==> src/rtl/regset_pkg.sv <==
`timescale 1ns/1ps
// Shared types and constants for the regset initiator.
// Defining READBACK_CHECK_EN adds the WR_CHECK state to the state enum.
package regset_pkg;

    localparam int DEF_DW = 4;
    localparam int DEF_AW = 3;

    localparam logic RW_READ  = 1'b1;
    localparam logic RW_WRITE = 1'b0;

    typedef enum logic [2:0] {
        IDLE      = 3'd0,
        WRITE     = 3'd1,
        READ      = 3'd2,
        READ_LAST = 3'd3
`ifdef READBACK_CHECK_EN
        ,
        WR_CHECK  = 3'd4
`endif
    } state_t;

endpackage

==> src/rtl/regset_master.sv <==
`timescale 1ns/1ps
// Initiator for the 8-entry regset: turns host single/burst commands into regset bus cycles.
// Optional macro READBACK_CHECK_EN: read back every written beat and flag differences on Mismatch.
module regset_master
    import regset_pkg::*;
#(
    parameter int DW = DEF_DW,
    parameter int AW = DEF_AW
) (
    input  logic          Clk,
    input  logic          Rst,
    input  logic          Cmd_valid,
    output logic          Cmd_ready,
    input  logic          Cmd_rw,
    input  logic [AW-1:0] Cmd_addr,
    input  logic [AW-1:0] Cmd_len,
    input  logic          Wr_valid,
    output logic          Wr_ready,
    input  logic [DW-1:0] Wr_data,
    output logic          Rd_valid,
    output logic [DW-1:0] Rd_data,
    output logic          Done,
    output logic          Mismatch,
    output logic          Rs_RW,
    output logic [AW-1:0] Rs_Address,
    output logic [DW-1:0] Rs_Data_wr,
    input  logic [DW-1:0] Rs_Data_rd
);

    state_t        state;
    logic [AW-1:0] addr_q;
    logic [AW-1:0] cnt_q;
    logic          wr_fin;

`ifdef READBACK_CHECK_EN
    logic          chk_pend;
    logic          mismatch_q;

    assign Mismatch = mismatch_q;
`else
    assign Mismatch = 1'b0;
`endif

    // wr_fin marks the cycle that carries the last beat, so no further beat is taken
    assign Cmd_ready = (state == IDLE) && !Rst;
    assign Wr_ready  = (state == WRITE) && !wr_fin && !Rst;

    always_ff @(posedge Clk) begin
        if (Rst) begin
            state      <= IDLE;
            addr_q     <= '0;
            cnt_q      <= '0;
            wr_fin     <= 1'b0;
            Rs_RW      <= RW_READ;
            Rs_Address <= '0;
            Rs_Data_wr <= '0;
            Rd_valid   <= 1'b0;
            Rd_data    <= '0;
            Done       <= 1'b0;
`ifdef READBACK_CHECK_EN
            chk_pend   <= 1'b0;
            mismatch_q <= 1'b0;
`endif
        end else begin
            Rs_RW    <= RW_READ;
            Done     <= 1'b0;
            Rd_valid <= 1'b0;
            case (state)
                IDLE: begin
                    if (Cmd_valid) begin
                        addr_q <= Cmd_addr;
                        cnt_q  <= Cmd_len;
                        wr_fin <= 1'b0;
                        if (Cmd_rw == RW_READ) begin
                            Rs_Address <= Cmd_addr;
                            state      <= (Cmd_len == '0) ? READ_LAST : READ;
                        end else begin
                            state <= WRITE;
                        end
                    end
                end
                WRITE: begin
`ifdef READBACK_CHECK_EN
                    // Readback data for the previous beat arrives at this edge
                    if (chk_pend) begin
                        chk_pend <= 1'b0;
                        if (Rs_Data_rd != Rs_Data_wr)
                            mismatch_q <= 1'b1;
                    end
`endif
                    if (wr_fin) begin
                        wr_fin <= 1'b0;
                        Done   <= 1'b1;
                        state  <= IDLE;
                    end else if (Wr_valid) begin
                        Rs_RW      <= RW_WRITE;
                        Rs_Address <= addr_q;
                        Rs_Data_wr <= Wr_data;
                        addr_q     <= addr_q + 1'b1;
                        cnt_q      <= cnt_q - 1'b1;
                        if (cnt_q == '0)
                            wr_fin <= 1'b1;
`ifdef READBACK_CHECK_EN
                        state <= WR_CHECK;
`endif
                    end
                end
`ifdef READBACK_CHECK_EN
                WR_CHECK: begin
                    chk_pend <= 1'b1;
                    state    <= WRITE;
                end
`endif
                READ: begin
                    Rd_valid   <= 1'b1;
                    Rd_data    <= Rs_Data_rd;
                    Rs_Address <= Rs_Address + 1'b1;
                    cnt_q      <= cnt_q - 1'b1;
                    if (cnt_q == AW'(1))
                        state <= READ_LAST;
                end
                READ_LAST: begin
                    Rd_valid <= 1'b1;
                    Rd_data  <= Rs_Data_rd;
                    Done     <= 1'b1;
                    state    <= IDLE;
                end
                default: state <= IDLE;
            endcase
        end
    end

endmodule
==> config.mk <==
export PLATFORM = ihp-sg13g2
export DESIGN_NAME = regset_master
export DESIGN_NICKNAME = d
export VERILOG_FILES = /design/src/rtl/regset_pkg.sv /design/src/rtl/regset_master.sv
export SDC_FILE = /design/constraint.sdc
export NUM_CORES = 1
export LEC_CHECK = 0
export BUFFER_PORTS_ARGS = -buffer_cell sg13g2_buf_1
export CAP_MARGIN = 5
export CELL_PAD_IN_SITES_DETAIL_PLACEMENT = 1
export CELL_PAD_IN_SITES_GLOBAL_PLACEMENT = 1
export CORE_MARGIN = 18
export CORE_UTILIZATION = 40
export DETAILED_ROUTE_END_ITERATION = 10
export PLACE_DENSITY = 0.83
export SETUP_SLACK_MARGIN = 0.2
export SLEW_MARGIN = 20
export SYNTH_ARGS = -nofsm -noshare
export SYNTH_HDL_FRONTEND = slang
export SYNTH_SLANG_ARGS = --single-unit
==> constraint.sdc <==
create_clock -name Clk -period 1.62 [get_ports Clk]
set_input_delay 0 -clock Clk [delete_from_list [all_inputs] [get_ports Clk]]
set_output_delay 0 -clock Clk [all_outputs]
set_load 0.1 [all_outputs]
## Word-level counts from Yosys, hierarchy flattened

Index checks and enable logic that the tools add are counted.

- Register bits after elaboration: 24
- Input bits: 19
- Output and inout bits: 17
- Logic and storage cells: 71

- Add/sub/neg operators: 3
- Equality and inequality tests: 10
- Mux-type cells: 28
- Bitwise operators: 2
- Reductions and logical operators: 18

Operator list:

| operator | count |
|---|---|
| $mux 3 | 13 |
| $pmux 3 s3 | 3 |
| $ne 2x2->1 const B | 6 |
| $logic_not 3->1 | 3 |
| $mux 1 | 8 |
| $reduce_and 4->1 | 2 |
| $add 3x1->3 const B | 2 |
| $eq 3x1->1 const B | 2 |
| $eq 3x2->1 const B | 2 |
| $pmux 3 s2 | 1 |
| $reduce_and 3->1 | 2 |
| $reduce_and 5->1 | 1 |
| $pmux 1 s2 | 2 |
| $logic_and 1x1->1 | 3 |
| $reduce_bool 3->1 | 1 |
| $reduce_or 3->1 | 1 |
| $sub 3x1->3 const B | 1 |
| $logic_not 1->1 | 2 |
| $mux 2 | 1 |
| $not 1->1 | 2 |
| $reduce_and 2->1 | 1 |
| $reduce_bool 2->1 | 1 |
| $reduce_or 2->1 | 1 |

## Longest topological paths before layout

Gate-level depths: netlist of run 1.

- Depth after elaboration: 5
- Gate-level depth with buffers: 6
- Mapped depth without buffers: 4

## Worst setup path before layout of run 1

OpenSTA, ideal clock, no wires.

- Path kind: flip-flop to output port
- From: register state[0]
- To: output Wr_ready
- Data arrival time: 1.512 ns
- Slack: 0.108 ns
- Stages on the path, launching flop included: 5
- Cell sequence: dfrbpq_1 > buf_8 > buf_1 > nand2b_1 > nor3_1

- Word-level cells in the longest chain between the ends: 3

RTL lines:

| element | RTL line | RTL |
|---|---|---|
| start: declaration | regset_master.sv:30 | `state_t state;` |
| start signal: assignment | regset_master.sv:76 | `state <= (Cmd_len == '0) ? READ_LAST : READ;` |
| $eq 3x1->1 | regset_master.sv:46 | `assign Wr_ready = (state == WRITE) && !wr_fin && !Rst;` |
| $logic_and 1x1->1 (2 in series) | regset_master.sv:46 |  |
| end: declaration | regset_master.sv:18 | `output logic Wr_ready,` |

No other way between the ends.

## Final worst setup path of run 1

Same ends and word-level chain as after synthesis.

==> results.tsv, run 1 <==
metric	value	unit
critical path, cell by cell	buf_1 > nand2b_1 > nor3_2 > buf_1	
cell count after synthesis	154	
First DRT Iteration DRCs	71	
Starting Density	41.0	%
Post-Layout Cell Count	225	
period utilization	77.3	%
DR vias/cell	5.57	
Worst-Margin Slew	0.442	ns
number of port buffers	34	
first-pass GRT wire length	8410	µm
worst stage delay on the critical path	0.37	ns
Remaining DRCs	0	
nets	245	
Top-Level Pins	36	
startpoint types	flop	
clock-pin slew on the worst setup and hold paths	0.04	ns
ranking of synthesized cells by area	dfrbpq_1 47%, a21oi_1 6.9%, nand2_1 6.4%	
Wirelength per Cell	22.7	µm
share of cells above drive strength 1	4.44	%
Yosys cell types	31	
Final Hold Vio Count	0	
CP Capture Type	output port	
most common cell in the synthesized netlist	dfrbpq_1	
Fmax	798	MHz
worst vdd ir	3.51	mV
tap cells	0	
most frequent cells after synthesis	23 x dfrbpq_1, 21 x nand2_1, 18 x a21oi_1	
Final ANT Viol Nets	0	
Yosys warning count	1	
largest family of logic cells by synthesized area	simple AND/OR/NAND/NOR gates	
compound-gate portion of the synthesized area	15.7	%
post-synthesis mux area share	4.65	%
placed cells	210	
Max-slew headroom	82.4	%
Seq/Total Area, Yosys	47.3	%
setup_tns	0	ns
max-fanout violation count	0	
Most common cell on crit path	buf_1	
Avg Inst Size Synth	15.5	µm²
post-layout min period	1.25	ns
Clock Path Buffers	2	
DR pass1 iterations	4	
Overflow after GRT	0	
Die H	113	µm
Metal4 wire length	126	µm
max_cap viols	0	
post-synth top area cell	dfrbpq_1	
cell family with most CP delay	buffers and inverters	
critical path class	flop to output port	
Die W	113	µm
row count	20	
vias in the first global route	1344	
GP Congestion	0.477	
Clock Sinks	23	
GRT Util Overall	5.94	%
worst path arrival time	1.25	ns
Power Density	458	nW/µm²
core box area	5810	µm²
HP Class	input pin to flop	
final wirelength	5110	µm
P&R area growth vs syn	25.8	%
area post-placement	2770	µm²
endpoints failing setup	0	
Critical Path RT	1.62	ns
H-tree depth	2	
die area	12800	µm²
mapped cell area	2380	µm²
RSZ-0062 raised after global routing	no	
DR WL Metal3	2100	µm
Final Cell Area	3000	µm²
#FFs+latches synth	23	
worst path bufs/invs	2	
initial antenna violation count	0	
ANT cells	0	
top fanout value on the critical path	8	
root buffer cell	buf_4	
LEAKAGE	160	nW
status	complete, no violations	
final slew viol count	0	
Skew-Pair Late Insertion Delay	0.19	ns
CTS tree	done	
setup repair bufs after CTS	0	
Via Count	1253	
Num CTS Buffers	5	
share of the synthesized area in the top cell type	47.3	%
HPWL Detailed	4130	µm
crit path max-delay cell type	buf_1	
post-synthesis simple-gate area fraction	24.2	%
largest net degree at the start of global routing	9	
wire length on Metal2	2880	µm
post-synthesis xor/xnor area fraction	1.83	%
Fin Clk Skew	0.00442	ns
most used flip-flop cell after synthesis	dfrbpq_1	
==> path summary, 6_finish.rpt <==
check	start	end	slack [ns]	depth (start not counted)
setup / recovery	state[0]$_SDFFE_PP0P_	Wr_ready	0.37	4
hold / removal	Cmd_rw	state[1]$_SDFFE_PP0P_	0.08	3
setup reg to reg	state[1]$_SDFFE_PP0P_	cnt_q[0]$_SDFFE_PP0P_	0.46	5
hold reg to reg	Rs_Data_wr[1]$_SDFFE_PP0P_	Rs_Data_wr[1]$_SDFFE_PP0P_	0.31	2
==> cell usage in the layout (no fill, tap or decap), types with 2 or more instances in the layout <==
| master | instances |
|---|---|
| dlygate4sd3_1 | 9 |
| dfrbpq_1 | 23 |
| nand2b_1 | 9 |
| a221oi_1 | 5 |
| nor2b_1 | 3 |
| nor4_1 | 2 |
| nor3_1 | 7 |
| or3_1 | 2 |
| and2_1 | 5 |
| a21o_1 | 3 |
| buf_1 | 44 |
| mux2_1 | 5 |
| o21ai_1 | 7 |
| inv_1 | 8 |
| nor2_1 | 10 |
| nand2_1 | 21 |
| xnor2_1 | 2 |
| and3_1 | 2 |
| a22oi_1 | 2 |
| tiehi | 23 |
| a21oi_1 | 18 |
| buf_4 | 5 |
==> registers in the layout (all words and copies together) (netlist names), 2 cells and up <==
signal      count
state           2
cnt_q           3
Rd_data         4
addr_q          3
Rs_Address      3
Rs_Data_wr      4
==> stage by stage <==
| step | worst slack, ns | utilization [%] | total power, mW | hold slack, ns |
|---|---|---|---|---|
| 2_1_floorplan | 0.208 | - | 1.07 | 0.106 |
| 3_3_place_gp | 0.554 | 47.7 | 1.12 | 0.160 |
| 3_5_place_dp | 0.474 | 47.7 | 1.14 | 0.168 |
| 4_1_cts | 0.357 | 51.6 | 1.38 | 0.0701 |
| 5_1_grt | 0.271 | 51.6 | 1.43 | 0.0924 |
| 6_report | 0.367 | 51.6 | 1.37 | 0.0836 |
==> per-layer routing <==
layer,share of wire [%],GRT usage (%),up-vias
Metal1,-,-,664
Metal2,56,15.9,564
Metal3,41,8.74,25
Metal4,2.5,0,0
Metal5,0,0,-
==> repair_timing <==
action / CTS / global route
resized for setup: 0 / 0
hold buffers: 9 / 0
hold endpoints to repair: 8 / 0
==> final cells by class <==
type                    count  area [µm²]
fillers                   432        2810
flip-flops and latches     23        1130
multi-input cells         112        1110
repair buffers             53         466
tie cells                  24         174
clock buffers               5        72.6
inverters                   7        38.1
clock inverters             1        5.44
==> report_power, final <==
part / internal, mW / switching [mW]
sequential: 0.818 / 0.0246
combinational: 0.101 / 0.197
clock: 0.115 / 0.116
==> worst min-delay path, delay by kind of cell <==
kind                   cells  cell delay [ns]
and+or+nand+nor            1             0.05
AOI/OAI and AO/OA          1             0.11
buffers and inverters      1             0.08
==> kinds of logic after synthesis <==
logic type / after synthesis
AO/OA/AOI/OAI: 36
XOR/XNOR: 3
buffers and inverters: 17
flip-flops: 23
multiplexers: 6
other: 2
AND/OR/NAND/NOR: 67
(Power assumes the default switching activity.)
==> run 2: changes to the inputs <==
==> constraint.sdc (replaced) <==
create_clock -name Clk -period 1.2 [get_ports Clk]
set_input_delay 0 -clock Clk [delete_from_list [all_inputs] [get_ports Clk]]
set_output_delay 0 -clock Clk [all_outputs]
set_load 0.1 [all_outputs]
==> results.tsv, run 2 (synthesis results as in run 1) <==
metric	value	unit
period utilization	83.3	%
Skew-Pair Late Insertion Delay	0.19	ns
Final Hold Vio Count	0	
Clock power frac	18.3	%
Combinational Power Share	22.8	%
max-fanout violation count	0	
root buffer cell	buf_4	
Reg power frac	59.0	%
ANT cells	0	
core box area	5810	µm²
internal power	1.45	mW
initial antenna violation count	0	
RSZ-0062 raised after global routing	yes	
HPWL Detailed	4290	µm
largest net degree at the start of global routing	9	
max_cap viols	0	
Fmax	1000	MHz
final slew viol count	0	
die area	12800	µm²
Power Density	613	nW/µm²
CP Capture Type	flop	
Worst-Margin Slew	0.427	ns
HP Start	Rst	
Clock Path Buffers	2	
Remaining DRCs	0	
Overflow after GRT	0	
largest registers	Rd_data: 4 flops, Rs_Data_wr: 4 flops	
RR Startpoint	state[0]$_SDFFE_PP0P_	
Reg-to-Reg End	cnt_q[0]$_SDFFE_PP0P_	
DR pass1 iterations	5	
critical path class	flop to flop	
clock-pin slew on the worst setup and hold paths	0.05	ns
Num CTS Buffers	5	
Critical Path RT	1.27	ns
H-tree depth	2	
CTS tree	done	
final wirelength	5640	µm
DR vias/cell	5.54	
CP startpoint	state[0]$_SDFFE_PP0P_	
endpoints failing setup	0	
row count	20	
post-layout min period	1.00	ns
area occupied by multi-input gates	1120	µm²
Starting Density	41.0	%
HP Class	input pin to flop	
status	complete, no violations	
vias in the first global route	1340	
GP Congestion	0.495	
First DRT Iteration DRCs	91	
Fin Clk Skew	0.00529	ns
most frequent cells in the layout	50 x buf_1, 23 x tiehi, 21 x nand2_1	
Clock Sinks	23	
Max-slew headroom	83.0	%
Net Sw Frac	25.3	%
DR WL Metal3	2330	µm
most common cell after layout, fill and taps aside	buf_1	
Via Count	1325	
GRT Util Overall	6.24	%
Metal4 wire length	128	µm
share of cells above drive strength 1	10.9	%
setup_tns	0	ns
FILL cells	430	
Die W	113	µm
worst r2r path cells	7	
tap cells	0	
number of port buffers	34	
startpoint types	flop	
LEAKAGE	153	nW
nets	257	
worst hold slack	0.0530	ns
top fanout value on the critical path	7	
worst path arrival time	1.07	ns
Worst Hold Path EP	Rd_data[3]$_SDFFE_PP0P_	
Final ANT Viol Nets	0	
Die H	113	µm
Reg area	1130	µm²
first-pass GRT wire length	8780	µm
wire length on Metal2	3180	µm
worst vdd ir	6.37	mV
P&R area growth vs syn	32.7	%
Reg2Reg Setup Slack	0.20	ns
WHS Path Cells	2	
Top-Level Pins	36	
Wirelength per Cell	23.6	µm
Psw	490	µW
## run 2: layer usage
metal | share of wire, % | up-vias | GRT usage [%]
Metal3 | 41 | 20 | 8.91
Metal5 | 0 | - | 0
Metal1 | - | 687 | -
Metal4 | 2.3 | 0 | 0.0380
Metal2 | 56 | 618 | 17.0
## run 2: worst max-delay path by stage
| stage | to | slack (ns) | cells past startpoint |
|---|---|---|---|
| final | cnt_q[0]$_SDFFE_PP0P_ | 0.20 | 7 |
| after global routing | cnt_q[2]$_SDFFE_PP0P_ | 0.12 | 7 |
| after CTS | Wr_ready | 0.12 | 5 |
| after global placement | state[0]$_SDFFE_PP0P_ | 0.16 | 5 |
| after detailed placement | cnt_q[0]$_SDFFE_PP0P_ | 0.09 | 4 |
| after floorplan | Wr_ready | 0.1 | 4 |
## run 2: area by class of cell
cell class	count	share of cell area (%)
flip-flops and latches	23	35.9
multi-input cells	112	35.6
repair buffers	65	18.8
tie cells	24	5.51
clock buffers	7	2.76
inverters	7	1.26
clock inverters	1	0.172
## run 2: per-stage QoR
stage	instance area [µm²]	utilization (%)	total power [mW]	cells	worst slack (ns)
2_1_floorplan	2560	-	1.45	176	0.0972
3_3_place_gp	2820	48.5	1.53	213	0.157
3_5_place_dp	2820	48.5	1.54	213	0.0852
4_1_cts	3060	52.7	1.92	230	0.119
5_1_grt	3160	54.4	2.03	239	0.123
6_report	3160	54.4	1.94	239	0.200
## run 2: timing repair
action | in CTS | in global routing
setup endpoints to repair | 13 | 12
hold endpoints to repair | 8 | 0
resized for setup | 4 | 7
setup buffers | 1 | 9
pin swaps | 1 | 11
hold buffers | 8 | 0
## run 2: worst max-delay path, stage by stage (launching register included)
cell and delay [ns]:
dfrbpq_2 0.23, buf_1 0.09, buf_1 0.10, nor2b_2 0.05, a221oi_1 0.10, buf_2 0.15, o21ai_1 0.09, a21oi_2 0.07
## run 2: power by group through the flow
| stage | clock network, mW | registers (mW) | logic (mW) |
|---|---|---|---|
| 3_5_place_dp | 0 | 1.15 | 0.390 |
| 6_report | 0.354 | 1.14 | 0.440 |
| 4_1_cts | 0.363 | 1.14 | 0.412 |
| 3_3_place_gp | 0 | 1.15 | 0.377 |
| 5_1_grt | 0.403 | 1.15 | 0.479 |
| 2_1_floorplan | 0 | 1.23 | 0.222 |
==> run 3: changes to the inputs <==
--- a/config.mk
+++ b/config.mk
@@ -5,6 +5,7 @@
 export SDC_FILE = /design/constraint.sdc
 export NUM_CORES = 1
 export LEC_CHECK = 0
+export ABC_AREA = 1
 export BUFFER_PORTS_ARGS = -buffer_cell sg13g2_buf_1
 export CAP_MARGIN = 5
 export CELL_PAD_IN_SITES_DETAIL_PLACEMENT = 1
@@ -12,7 +13,7 @@
 export CORE_MARGIN = 18
 export CORE_UTILIZATION = 40
 export DETAILED_ROUTE_END_ITERATION = 10
-export PLACE_DENSITY = 0.83
+export PLACE_DENSITY = 0.84
 export SETUP_SLACK_MARGIN = 0.2
 export SLEW_MARGIN = 20
 export SYNTH_ARGS = -nofsm -noshare
==> constraint.sdc (replaced) <==
create_clock -name Clk -period 1 [get_ports Clk]
set_input_delay 0 -clock Clk [delete_from_list [all_inputs] [get_ports Clk]]
set_output_delay 0 -clock Clk [all_outputs]
set_load 0.1 [all_outputs]
==> results.tsv, run 3 <==
metric	value	unit
status	complete, but fails checks	
failing checks	negative setup slack	
CTS tree	done	
post-synth top area cell	dfrbpq_1	
DR vias/cell	5.45	
CP Capture Type	flop	
Avg Inst Size Synth	14.0	µm²
tap cells	0	
Worst-Margin Slew	0.438	ns
Power Density	918	nW/µm²
Final ANT Viol Nets	0	
most common cell in the synthesized netlist	nand2_1	
CP startpoint	state[1]$_SDFFE_PP0P_	
most used flip-flop cell after synthesis	dfrbpq_1	
Final Hold Vio Count	0	
CP endpoint	Rs_Data_wr[3]$_SDFFE_PP0P_	
Metal4 wire length	325	µm
HPWL Detailed	4180	µm
Seq/Total Area, Yosys	45.8	%
first-pass GRT wire length	9040	µm
Overflow after GRT	0	
worst r2r path cells	7	
Final Cell Area	3350	µm²
root buffer cell	buf_4	
largest registers	Rd_data: 4 flops, Rs_Data_wr: 4 flops	
worst path arrival time	1.11	ns
Clock Path Buffers	2	
final wirelength	6990	µm
area post-placement	2860	µm²
share of the synthesized area in the top cell type	45.8	%
LEAKAGE	141	nW
H-tree depth	2	
First DRT Iteration DRCs	88	
number of port buffers	34	
most frequent cells in the layout	57 x buf_1, 31 x nand2_1, 23 x tiehi	
Wirelength per Cell	25.6	µm
Starting Density	41.9	%
P&R area growth vs syn	36.1	%
Clock Sinks	23	
FILL cells	459	
Fin Clk Skew	0.0154	ns
max_cap viols	0	
GP Congestion	0.485	
critical path class	flop to flop	
Reg-to-Reg End	Rs_Data_wr[3]$_SDFFE_PP0P_	
initial antenna violation count	0	
startpoint types	flop	
share of cells above drive strength 1	22.3	%
power after layout	3.07	mW
wire length on Metal2	4130	µm
post-layout min period	1.04	ns
cell count after synthesis	176	
Reg2Reg Setup Slack	-0.04	ns
HP Class	input pin to flop	
worst vdd ir	9.44	mV
clock-pin slew on the worst setup and hold paths	0.06	ns
nets	291	
Yosys warning count	1	
Skew-Pair Late Insertion Delay	0.20	ns
Die W	114	µm
Die H	114	µm
DR pass1 iterations	4	
vias in the first global route	1422	
final worst slack	-0.0361	ns
final slew viol count	0	
largest net degree at the start of global routing	9	
Via Count	1489	
Critical Path RT	1.08	ns
GRT Util Overall	6.43	%
ranking of synthesized cells by area	dfrbpq_1 46%, nand2_1 12%, a21oi_1 6.3%	
Top-Level Pins	36	
Remaining DRCs	0	
most frequent cells after synthesis	40 x nand2_1, 23 x dfrbpq_1, 20 x nor2_1	
period utilization	104	%
core box area	5880	µm²
top fanout value on the critical path	8	
Fmax	965	MHz
ANT cells	0	
Yosys cell types	21	
row count	20	
DR WL Metal3	2540	µm
#FFs+latches synth	23	
endpoints failing setup	5	
mapped cell area	2460	µm²
die area	13100	µm²
RR Startpoint	state[1]$_SDFFE_PP0P_	
most common cell after layout, fill and taps aside	buf_1	
max-fanout violation count	0	
Num CTS Buffers	5	
RSZ-0062 raised after global routing	yes	
Max-slew headroom	82.5	%
==> run 3: stage by stage <==
step | setup TNS (ns) | setup slack (ns) | hold WS, ns | utilization (%) | cells
final | -0.0968 | -0.0361 | 0.0288 | 57.0 | 273
after global routing | -0.710 | -0.0974 | 0.0234 | 57.0 | 273
after CTS | 0 | 0.0466 | 0.0130 | 53.6 | 257
after detailed placement | 0 | 0.0419 | 0.171 | 48.7 | 233
after global placement | 0 | 0.0578 | 0.158 | 48.7 | 233
after floorplan | 0 | 0.165 | 0.0587 | - | 198
==> run 3: how the worst min path moves through the flow <==
stage,start,end,cells past startpoint
after global routing,Wr_data[0],Rs_Data_wr[0]$_SDFFE_PP0P_,3
after floorplan,Rst,cnt_q[0]$_SDFFE_PP0P_,1
after CTS,Rst,wr_fin$_SDFFE_PP0P_,2
after global placement,Rs_Data_rd[3],Rd_data[3]$_SDFFE_PP0P_,3
final,Wr_data[0],Rs_Data_wr[0]$_SDFFE_PP0P_,3
after detailed placement,Rs_Data_rd[3],Rd_data[3]$_SDFFE_PP0P_,3
==> run 3: final cells by class <==
class                      count  area, µm²  area share [%]
inverter                      21        136            4.06
timing repair buffer          72        639            19.1
tie                           24        174            5.20
multi-input combinational    125       1170            35.0
clock buffer                   7       87.1            2.60
clock inverter                 1       5.44           0.163
sequential                    23       1140            33.9
==> run 3: cells by family (layout without fill, tap and decap cells) <==
kind of cell | count (synthesis) | in the layout | share of synthesized area, %
simple gates | 88 | 88 | 29.2
flops | 23 | 23 | 45.8
buf+inv | 26 | 101 | 9.88
other cells | 2 | 24 | 0.590
xor+xnor | 4 | 4 | 2.36
compound gates | 33 | 33 | 12.2
==> run 3: per-layer routing <==
metal	GRT usage (%)	vias to the layer above	part of all wire (%)
Metal1	-	739	-
Metal2	17.4	691	59
Metal3	9.26	59	36
Metal4	0	0	4.6
Metal5	0	-	0
==> run 3: critical path: stages (launching register included) <==
cell,delay [ns]
dfrbpq_2,0.27
inv_8,0.04
nand2_2,0.10
nor2_2,0.12
nand2_2,0.10
buf_2,0.10
o21ai_1,0.12
a21oi_1,0.05
==> run 3: timing repair <==
action	CTS	global route
hold buffers	5	0
pin swaps	11	17
setup buffers	11	16
endpoints found under the hold margin	5	0
endpoints found under the setup margin	23	25
resized for setup	10	18
==> run 3: power breakdown <==
part	switching, mW	internal [mW]
combinational	0.765	0.352
sequential	0.0867	1.43
clock	0.232	0.210
total	1.08	1.99
